`src/rtl/fifo_write_arbiter.sv`:
```
// fifo_write_arbiter: round-robin sharing of a single synchronous_fifo write port among
// NUM_REQ valid/ready requesters.
// Build option: FIFO_ARB_BURST_EN lets an owner keep the grant for up to MAX_BURST
// consecutive transfers; without it the grant rotates after every word.
module fifo_write_arbiter #(
  parameter int unsigned NUM_REQ    = 4,
  parameter int unsigned DATA_WIDTH = 8,
  parameter int unsigned MAX_BURST  = 4
) (
  input  logic                          clk,
  input  logic                          reset,
  input  logic [NUM_REQ-1:0]            req_valid,
  input  logic [NUM_REQ*DATA_WIDTH-1:0] req_data,
  output logic [NUM_REQ-1:0]            req_ready,
  input  logic                          fifo_full,
  output logic                          fifo_wr_en,
  output logic [DATA_WIDTH-1:0]         fifo_data_in,
  output logic [$clog2(NUM_REQ)-1:0]    grant_id,
  output logic                          busy
);

  localparam int unsigned IdW = $clog2(NUM_REQ);

  typedef enum logic {StIdle, StGrant} state_e;

  state_e         state_q, state_d;
  logic [IdW-1:0] grant_q, grant_d;
  logic [IdW-1:0] last_q, last_d;
  logic [IdW-1:0] winner;
  logic           any_valid;
  logic           xfer;
  logic           burst_done;
  logic           new_grant;

  // Round-robin search from last_q+1; the previous winner is naturally the last candidate.
  always_comb begin
    winner    = '0;
    any_valid = 1'b0;
    for (int unsigned k = 1; k <= NUM_REQ; k++) begin
      logic [IdW-1:0] cand;
      cand = IdW'((32'(last_q) + k) % NUM_REQ);
      if (!any_valid && req_valid[cand]) begin
        any_valid = 1'b1;
        winner    = cand;
      end
    end
  end

  // Outputs decode straight from the registered owner; a stalled FIFO blocks the handshake.
  always_comb begin
    xfer               = (state_q == StGrant) && req_valid[grant_q] && !fifo_full;
    req_ready          = '0;
    req_ready[grant_q] = xfer;
    fifo_wr_en         = xfer;
    fifo_data_in       = '0;
    if (state_q == StGrant) begin
      fifo_data_in = req_data[32'(grant_q) * DATA_WIDTH +: DATA_WIDTH];
    end
    busy     = (state_q == StGrant);
    grant_id = grant_q;
  end

`ifdef FIFO_ARB_BURST_EN
  localparam int unsigned CntW = $clog2(MAX_BURST) + 1;

  logic [CntW-1:0] burst_cnt_q, burst_cnt_d;

  assign burst_done = xfer && ((burst_cnt_q + CntW'(1)) == CntW'(MAX_BURST));

  // Burst counter restarts on every grant (including a self re-grant) and freezes on stall.
  always_comb begin
    burst_cnt_d = burst_cnt_q;
    if (new_grant) begin
      burst_cnt_d = '0;
    end else if (xfer) begin
      burst_cnt_d = burst_cnt_q + CntW'(1);
    end
  end

  // Burst counter register.
  always_ff @(posedge clk) begin
    if (reset) begin
      burst_cnt_q <= '0;
    end else begin
      burst_cnt_q <= burst_cnt_d;
    end
  end
`else
  // Burst limit of one: every transfer ends the grant.
  assign burst_done = xfer;

  logic unused_max_burst;
  assign unused_max_burst = (MAX_BURST != 0);
`endif

  // Grant, release and same-edge handover; a dropped owner valid counts as a release.
  always_comb begin
    state_d   = state_q;
    grant_d   = grant_q;
    last_d    = last_q;
    new_grant = 1'b0;
    unique case (state_q)
      StIdle: begin
        if (any_valid) begin
          new_grant = 1'b1;
        end
      end
      StGrant: begin
        if (!req_valid[grant_q] || burst_done) begin
          if (any_valid) begin
            new_grant = 1'b1;
          end else begin
            state_d = StIdle;
          end
        end
      end
      default: state_d = StIdle;
    endcase
    if (new_grant) begin
      state_d = StGrant;
      grant_d = winner;
      last_d  = winner;
    end
  end

  // State registers; last_q resets to NUM_REQ-1 so requester 0 wins first.
  always_ff @(posedge clk) begin
    if (reset) begin
      state_q <= StIdle;
      grant_q <= '0;
      last_q  <= IdW'(NUM_REQ - 1);
    end else begin
      state_q <= state_d;
      grant_q <= grant_d;
      last_q  <= last_d;
    end
  end

endmodule
```
`config.mk`:
```
export PLATFORM = asap7
export DESIGN_NAME = fifo_write_arbiter
export DESIGN_NICKNAME = d
export VERILOG_FILES = /design/src/rtl/fifo_write_arbiter.sv
export SDC_FILE = /design/constraint.sdc
export NUM_CORES = 1
export LEC_CHECK = 0
export ABC_AREA = 1
export ABC_CLOCK_PERIOD_IN_PS = 310
export BUFFER_PORTS_ARGS = -buffer_cell BUFx4_ASAP7_75t_R
export CAP_MARGIN = 0
export CORE_MARGIN = 1.5
export CORE_UTILIZATION = 50
export CORNER = BC
export CTS_BUF_LIST = BUFx4_ASAP7_75t_R BUFx8_ASAP7_75t_R
export CTS_CLUSTER_DIAMETER = 20
export DETAILED_ROUTE_END_ITERATION = 12
export PLACE_DENSITY = 0.95
export SLEW_MARGIN = 10
export SYNTH_ARGS = -nofsm -noshare
export SYNTH_HDL_FRONTEND = slang
export SYNTH_SLANG_ARGS = --single-unit
```
`constraint.sdc`:
```
# times in ps, capacitances in fF
create_clock -name clk -period 310 [get_ports clk]
set_input_delay 15.5 -clock clk [delete_from_list [all_inputs] [get_ports clk]]
set_output_delay 15.5 -clock clk [all_outputs]
set_load 3 [all_outputs]
```
==> qor.yml, run 1 <==
critPathKind: "reg2out"
root_buffer: "BUFx4"
power_frac_clock: 0.101
hold_viol: 0
seq_area_um2: 1.46
post_cts_resized: 0
cts_tree: "done"
chipHeight_um: 7.96
die_area_um2: 63.3
drt.antenna.violating_nets: 0
outcome: "complete, no violations"
grt_max_degree: 13
postCtsSetupRepairBufs: 0
fmax_ghz: 4.32
finalPower_mw: 0.401
cts.sinks: 5
grt_pass1_vias: 1229
drtIter0Drc: 10
avgSynthCellArea_um2: 0.110
cp_top_family: "simple AND/OR/NAND/NOR gates"
yosysTopAreaCellShare: 0.171
post_drt_via_cell_ratio: 5.95
nNetsFinal: 209
clock_skew_ps: 0.608
rows: 17
grt_overflow_total: 0
finalCritPeriodShare: 0.746
htree_levels: 1
fill_cells: 123
gp_congestion: 0.500
worstSkewPairLatency_ps: 33
netlist_area_um2: 12.3
drive_above_1_share: 0.533
cp-startpoint: "grant_id[0]"
syn_inst: 112
ys_warn_count: 1
cp.arrival_ps: 216
dr.pass1.iters: 2
crit_fanout: 10
grt_util_all_layers: 0.0756
yosysUniqueCellTypes: 19
power_leakage_nw: 12.0
clk_pin_slew_worst_paths_ps: 8
tightest_slew_ps: 58.6
power-per-cell-area_nw_per_um2: 21200
multiInputGateArea_um2: 9.48
max_cap_violations: 0
route.detailed.drc: 0
async_flop_share: 0
synth-seq-area-share: 0.119
antenna_cells: 0
crit_chain: "NOR2x1 -> NAND2x1 -> OAI21x1 -> OAI21x1 -> NOR2x1 -> AND2x2 -> BUFx4"
die_x_um: 7.96
vdd_drop_max_uv: 6590
drv_slew: 0
yosys.area.top_type: "AO22x1"
cp_slowest_cell: "DFFHQNx1"
grt_pass1_wl_um: 584
worst_setup_path_start_kind: "flop"
tns_ps: 0
worstPathRequired_ps: 295
synth_area_leaders: "AO22x1 (17%), DFFHQNx1 (12%), NAND2x1 (11%), NAND2x2 (9.5%), NOR2x1 (7.8%)"
p_int_mw: 0.203
synth-seq-cells: 5
initial_core_util: 0.545
critical-path-max-stage-delay_ps: 50
core-area_um2: 22.6
r2r_start: "last_q[0]"
p_switching_mw: 0.198
pwr-share-seq: 0.129
syn_nets: 151
cts.path.max_buffers: 2
slew_headroom: 0.817
comb_power_share: 0.770
synth-main-ff-cell: "DFFHQNx1"
syn_to_final_growth_pct: 54.1
synth_common_cells: "AO22x1 (16), NAND2x1 (16), INVx1 (14)"
min_from: "reset"
vias: 1207
fin_crit_ps: 231
dpl.hpwl_um: 342
numPortBuffers: 54
hold_path_class: "in2reg"
finalSetupViolations: 0
critPathBufInv: 1
ios: 55
wl_per_cell_um: 1.89
end_kind: "primary output"
finalWirelength_um: 384
numCtsBuffers: 3
grt_setup_unrepaired: "no"
p_sw_frac: 0.493
==> per-layer routing <==
metal  wire length [um]  GRT usage
M3                  181      0.167
M5                   33     0.0268
M2                  112      0.136
M6                    0          0
M7                    0          0
M4                   57     0.0345
==> sequential cells by signal, indices dropped and copies added (netlist names) <==
name      cells
busy          1
grant_id      2
last_q        2
==> cells by family after synthesis <==
logic type | Yosys count | synth area share
AO/OA/AOI/OAI | 40 | 0.391
AND/OR/NAND/NOR | 44 | 0.367
XOR/XNOR | 1 | 0.0130
buffers and inverters | 22 | 0.110
flip-flops | 5 | 0.119
==> worst reg2reg max path: cells and delay by family, from the launching register on <==
kind | cells | stage delay, ps
DFF | 1 | 35
and+or+nand+nor | 6 | 81
buffers and inverters | 3 | 55
AOI/OAI and AO/OA | 2 | 34
==> final timing paths <==
path	end	slack [ps]	cells after the start
min	grant_id[1]	8	3
max reg2reg	grant_id[0]	96	11
min reg2reg	grant_id[0]	64	3
max	req_ready[2]	79	7
==> repair_timing <==
| action | 4_1_cts | 5_1_grt |
|---|---|---|
| hold endpoints to repair | 3 | 0 |
| hold buffers | 1 | 0 |
| endpoints found under the setup margin | 0 | 0 |
==> cells in the final DEF (no fill, tap or decap), drive strengths merged <==
master,n
AND2,6
AO22,16
AOI21,7
BUF,60
DFFHQN,5
INV,19
NAND2,24
NAND3,1
NOR2,13
OA21,8
OAI21,8
OAI22,1
XNOR2,1
==> stage by stage <==
stage / utilization / area [um^2] / setup slack [ps] / hold WS [ps] / cells
after floorplan: - / 12.3 / 123 / 28.1 / 112
after global placement: 0.818 / 18.5 / 106 / 30.7 / 198
after detailed placement: 0.818 / 18.5 / 95.4 / 31.0 / 198
after CTS: 0.840 / 18.9 / 78.9 / 7.08 / 203
after global routing: 0.840 / 18.9 / 73.0 / 7.68 / 203
final: 0.840 / 18.9 / 78.6 / 7.57 / 203
==> power groups by stage <==
| stage | logic [mW] | clock network, mW | registers [mW] |
|---|---|---|---|
| CTS | 0.310 | 0.0407 | 0.0516 |
| global placement | 0.303 | 0 | 0.0517 |
| global route | 0.321 | 0.0424 | 0.0523 |
| floorplan | 0.253 | 0 | 0.0505 |
| finish | 0.309 | 0.0406 | 0.0517 |
| detailed placement | 0.308 | 0 | 0.0522 |
==> layout make-up <==
cell class | count | area share
clock buffer | 4 | 0.0216
inverter | 19 | 0.0493
multi-input combinational | 85 | 0.500
sequential | 5 | 0.0770
tap | 34 | 0.0523
timing repair buffer | 56 | 0.299
No activity file was read; power rests on OpenSTA's default activity.
==> run 2, diff against run 1 <==
- ABC_CLOCK_PERIOD_IN_PS: 310 -> 240
- CORE_UTILIZATION: 50 -> 47
- PLACE_DENSITY: 0.95 -> 0.91
- clock period: 310 -> 240 ps (I/O delays scaled with it)
==> run 2 against run 1 <==
Effect of this change:
- die area is 3.9% higher
- combinational power up 28%
- critical path depth unchanged
- clock power up 30%
- total power rose by 29%
- critical endpoint is now req_ready[3]
- final area increased by 0.31%
- clock-buffer cell count stayed put
- first-iteration DRC count up 20%
- largest cell class unchanged
==> qor.yml, run 2 (synthesis results as in run 1) <==
gp_congestion: 0.502
finalWirelength_um: 361
htree_levels: 1
post_drt_via_cell_ratio: 5.93
drt.antenna.violating_nets: 0
cts.sinks: 5
tightest_slew_ps: 55.5
die_x_um: 8.11
p_sw_frac: 0.493
hold-worst-slack_ps: 3.17
worstSkewPairLatency_ps: 34
final_common_cell: "BUFx4"
critical-path-max-stage-delay_ps: 50
cts.path.max_buffers: 2
pwr-share-seq: 0.136
die_area_um2: 65.8
end_kind: "primary output"
rows: 18
comb_power_share: 0.761
drv_slew: 0
cts_tree: "done"
ios: 55
antenna_cells: 0
cp_slowest_cell: "DFFHQNx1"
hold_viol: 0
drtIter0Drc: 12
grt_pass1_vias: 1153
fin_crit_ps: 227
vias: 1216
clock_skew_ps: 0.833
dpl_cell_area_um2: 18.5
dpl.hpwl_um: 324
power_frac_clock: 0.102
postCtsSetupRepairBufs: 0
syn_to_final_growth_pct: 54.6
power_leakage_nw: 12.0
grt_max_degree: 11
fill_cells: 133
nNetsFinal: 209
route.detailed.drc: 0
cp_top_family: "simple AND/OR/NAND/NOR gates"
clk_pin_slew_worst_paths_ps: 9
tns_ps: 0
critPathBufInv: 1
fmax_ghz: 4.40
grt_setup_unrepaired: "no"
p_int_mw: 0.262
critPathKind: "reg2out"
grt_pass1_wl_um: 570
crit_chain: "NOR2x1 -> NAND2x1 -> OAI21x1 -> OAI21x1 -> NOR2x1 -> AND2x2 -> BUFx4"
worst_setup_path_start_kind: "flop"
vdd_drop_max_uv: 8120
wl_per_cell_um: 1.76
numCtsBuffers: 3
finalCritPeriodShare: 0.946
grt_overflow_total: 0
layout_common_cells: "BUFx4 (58), NAND2x1 (16), AO22x1 (16), INVx1 (14), NOR2x1 (11)"
dr.pass1.iters: 3
root_buffer: "BUFx4"
core-area_um2: 24.7
grt_util_all_layers: 0.0661
max_cap_violations: 0
power-per-cell-area_nw_per_um2: 27200
outcome: "complete, no violations"
slew_headroom: 0.826
chipHeight_um: 8.11
stdcell_area_um2: 19.0
finalSetupViolations: 0
hold_path_class: "in2reg"
numPortBuffers: 54
cp.arrival_ps: 215
worstPathRequired_ps: 228
initial_core_util: 0.498
crit_fanout: 10
drive_above_1_share: 0.533
p_switching_mw: 0.255
-- run 2: cell type report --
type	count	area, um^2	share of cell area
flip-flops and latches	5	1.46	0.0767
well taps	36	1.05	0.0553
repair buffers	56	5.67	0.299
clock buffers	4	0.408	0.0215
inverters	19	0.933	0.0491
multi-input cells	85	9.48	0.499
-- run 2: through the flow --
stage,setup WS (ps),utilization,power (mW),std cells
after floorplan,52.9,-,0.392,112
after global placement,38.1,0.751,0.459,200
after detailed placement,34.0,0.751,0.465,200
after CTS,12.8,0.770,0.519,205
after global routing,6.08,0.770,0.535,205
final,12.9,0.770,0.517,205
-- run 2: per-layer routing --
| metal | vias up | part of all wire | routed length (um) | global-route usage |
|---|---|---|---|---|
| M1 | 485 | - | - | - |
| M2 | 598 | 0.35 | 126 | 0.140 |
| M3 | 94 | 0.46 | 167 | 0.132 |
| M4 | 39 | 0.11 | 41 | 0.0240 |
| M5 | 0 | 0.072 | 26 | 0.0250 |
| M6 | 0 | 0 | 0 | 0 |
| M7 | - | 0 | 0 | 0 |
-- run 2: path summary, 6_finish.rpt --
check                   start  cells past startpoint      endpoint  slack (ps)
hold / removal          reset                      3   grant_id[1]           3
setup / recovery  grant_id[0]                      7  req_ready[3]          13
setup reg to reg    last_q[0]                     10   grant_id[0]          37
hold reg to reg     last_q[0]                      3     last_q[0]          62
-- run 2: repair_timing --
item	4_1_cts	5_1_grt
hold endpoints to repair	3	0
hold buffers	1	0
gates resized for setup	0	0
-- run 2: power groups by stage --
stage,clock [mW],sequential (mW),combinational (mW)
final,0.0529,0.0705,0.394
after global routing,0.0540,0.0713,0.409
after CTS,0.0529,0.0704,0.396
after detailed placement,0,0.0712,0.394
after global placement,0,0.0708,0.388
after floorplan,0,0.0653,0.326
-- run 2: tightest hold or removal path, stage by stage --
cell	delay (ps)
BUFx2	10
BUFx4	19
AOI21x1	6
==> run 3, diff against run 2 <==
- CORE_UTILIZATION: 47 -> 45
- CTS_BUF_LIST: BUFx4_ASAP7_75t_R BUFx8_ASAP7_75t_R -> BUFx8_ASAP7_75t_R
- PLACE_DENSITY: 0.91 -> 0.9
==> run 3 against run 2 <==
Effect of this change:
- non-clock buffer count increased by 1
- total power up 4.3%
- die area rose by 2.8%
- sequential power is 0.9% lower
- largest power group unchanged
- combinational power barely moved
- worst hold slack gained 3.0 ps
==> qor.yml, run 3 (synthesis results as in run 1) <==
vdd_drop_max_uv: 10000
antenna_cells: 0
finalSetupViolations: 0
tns_ps: 0
worstSkewPairLatency_ps: 31
grt_overflow_total: 0
critPathKind: "reg2out"
rows: 18
dr.pass1.iters: 2
comb_power_share: 0.734
cts.sinks: 5
placed_cells: 201
die_area_um2: 67.7
power_leakage_nw: 12.3
drt.antenna.violating_nets: 0
post_cts_resized: 0
chipHeight_um: 8.23
post_drt_via_cell_ratio: 5.89
crit_fanout: 9
p_int_mw: 0.281
htree_levels: 1
power-per-cell-area_nw_per_um2: 28000
cp.arrival_ps: 199
drive_above_1_share: 0.529
hold_viol: 0
drv_slew: 0
finalNonFillerCells: 206
finalWirelength_um: 372
grt_util_all_layers: 0.0683
stdcell_area_um2: 19.2
max_cap_violations: 0
slew_headroom: 0.828
power_frac_clock: 0.136
numPortBuffers: 54
route.detailed.drc: 0
vias: 1214
fmax_ghz: 4.74
clock_skew_ps: 0.415
p_switching_mw: 0.258
initial_core_util: 0.488
cts_tree: "done"
nNetsFinal: 210
drtIter0Drc: 22
gp_congestion: 0.496
grt_setup_unrepaired: "no"
layout_common_cells: "BUFx4 (54), NAND2x1 (16), AO22x1 (16), INVx1 (15), NOR2x1 (11)"
worst_setup_path_start_kind: "flop"
end_kind: "primary output"
core-area_um2: 25.2
p_sw_frac: 0.479
wl_per_cell_um: 1.81
ios: 55
numCtsBuffers: 3
fill_cells: 136
die_x_um: 8.23
grt_pass1_wl_um: 586
hold_depth: 3
worstPathRequired_ps: 228
hold_path_class: "in2reg"
clk_pin_slew_worst_paths_ps: 7
cts.path.max_buffers: 2
grt_pass1_vias: 1154
pwr-share-seq: 0.130
syn_to_final_growth_pct: 56.6
outcome: "complete, no violations"
grt_max_degree: 11
root_buffer: "BUFx8"
finalCritPeriodShare: 0.878
tightest_slew_ps: 55.0
rr_worst_depth: 10
dpl.hpwl_um: 323
fin_crit_ps: 211
dpl_cell_area_um2: 18.6
final_common_cell: "BUFx4"
## run 3: cell types whose count changed in the layout (fill, tap and decap cells not counted)
cell / delta
BUFx4: -4
BUFx8: +3
BUFx3: +1
INVx1: +1
## run 3: layout make-up
cell class                      instances  area (um^2)  area share
Timing Repair Buffer                   57         5.76       0.299
Tap cell                               36         1.05      0.0545
Multi-Input combinational cell         85         9.48       0.492
Clock inverter                          1       0.0437     0.00227
Sequential cell                         5         1.46      0.0758
Inverter                               19        0.933      0.0485
Clock buffer                            3        0.525      0.0273
## run 3: worst paths after layout
kind              slack (ps)              end         from
setup / recovery          29  fifo_data_in[2]  grant_id[1]
hold / removal             6      grant_id[1]        reset
setup reg to reg          39      grant_id[0]    last_q[0]
hold reg to reg           58        last_q[0]    last_q[0]
## run 3: worst max-delay path: stages, from the launching register on
cell and delay (ps):
DFFHQNx1 48, INVx1 18, NAND2x1 15, INVx1 22, AO22x1 27, OA21x2 17, BUFx4 20
## run 3: power groups by stage
stage	Sequential (mW)	Combinational [mW]	Clock (mW)
2_1_floorplan	0.0653	0.326	0
3_3_place_gp	0.0699	0.390	0
3_5_place_dp	0.0702	0.395	0
4_1_cts	0.0698	0.397	0.0742
5_1_grt	0.0711	0.412	0.0761
6_report	0.0699	0.396	0.0735
## run 3: repair_timing
action | 4_1_cts | 5_1_grt
hold buffers | 1 | 0
setup buffers | 0 | 0
endpoints found under the hold margin | 3 | 0
endpoints found under the setup margin | 0 | 0
## run 3: routing by layer
metal / track usage / routed length, um / share of wire
M4: 0.0242 / 46 / 0.12
M5: 0.0363 / 43 / 0.12
M2: 0.147 / 124 / 0.33
M7: 0 / 0 / 0
M6: 0 / 0 / 0
M3: 0.127 / 157 / 0.42
## run 3: stage by stage
step	setup WS [ps]	utilization	total power, mW	hold WS (ps)
after global placement	41.8	0.738	0.460	27.4
after detailed placement	38.1	0.738	0.465	27.5
final	29.2	0.764	0.539	6.18
after CTS	30.9	0.764	0.541	6.03
after global routing	20.4	0.764	0.559	7.07
after floorplan	52.9	-	0.392	24.6
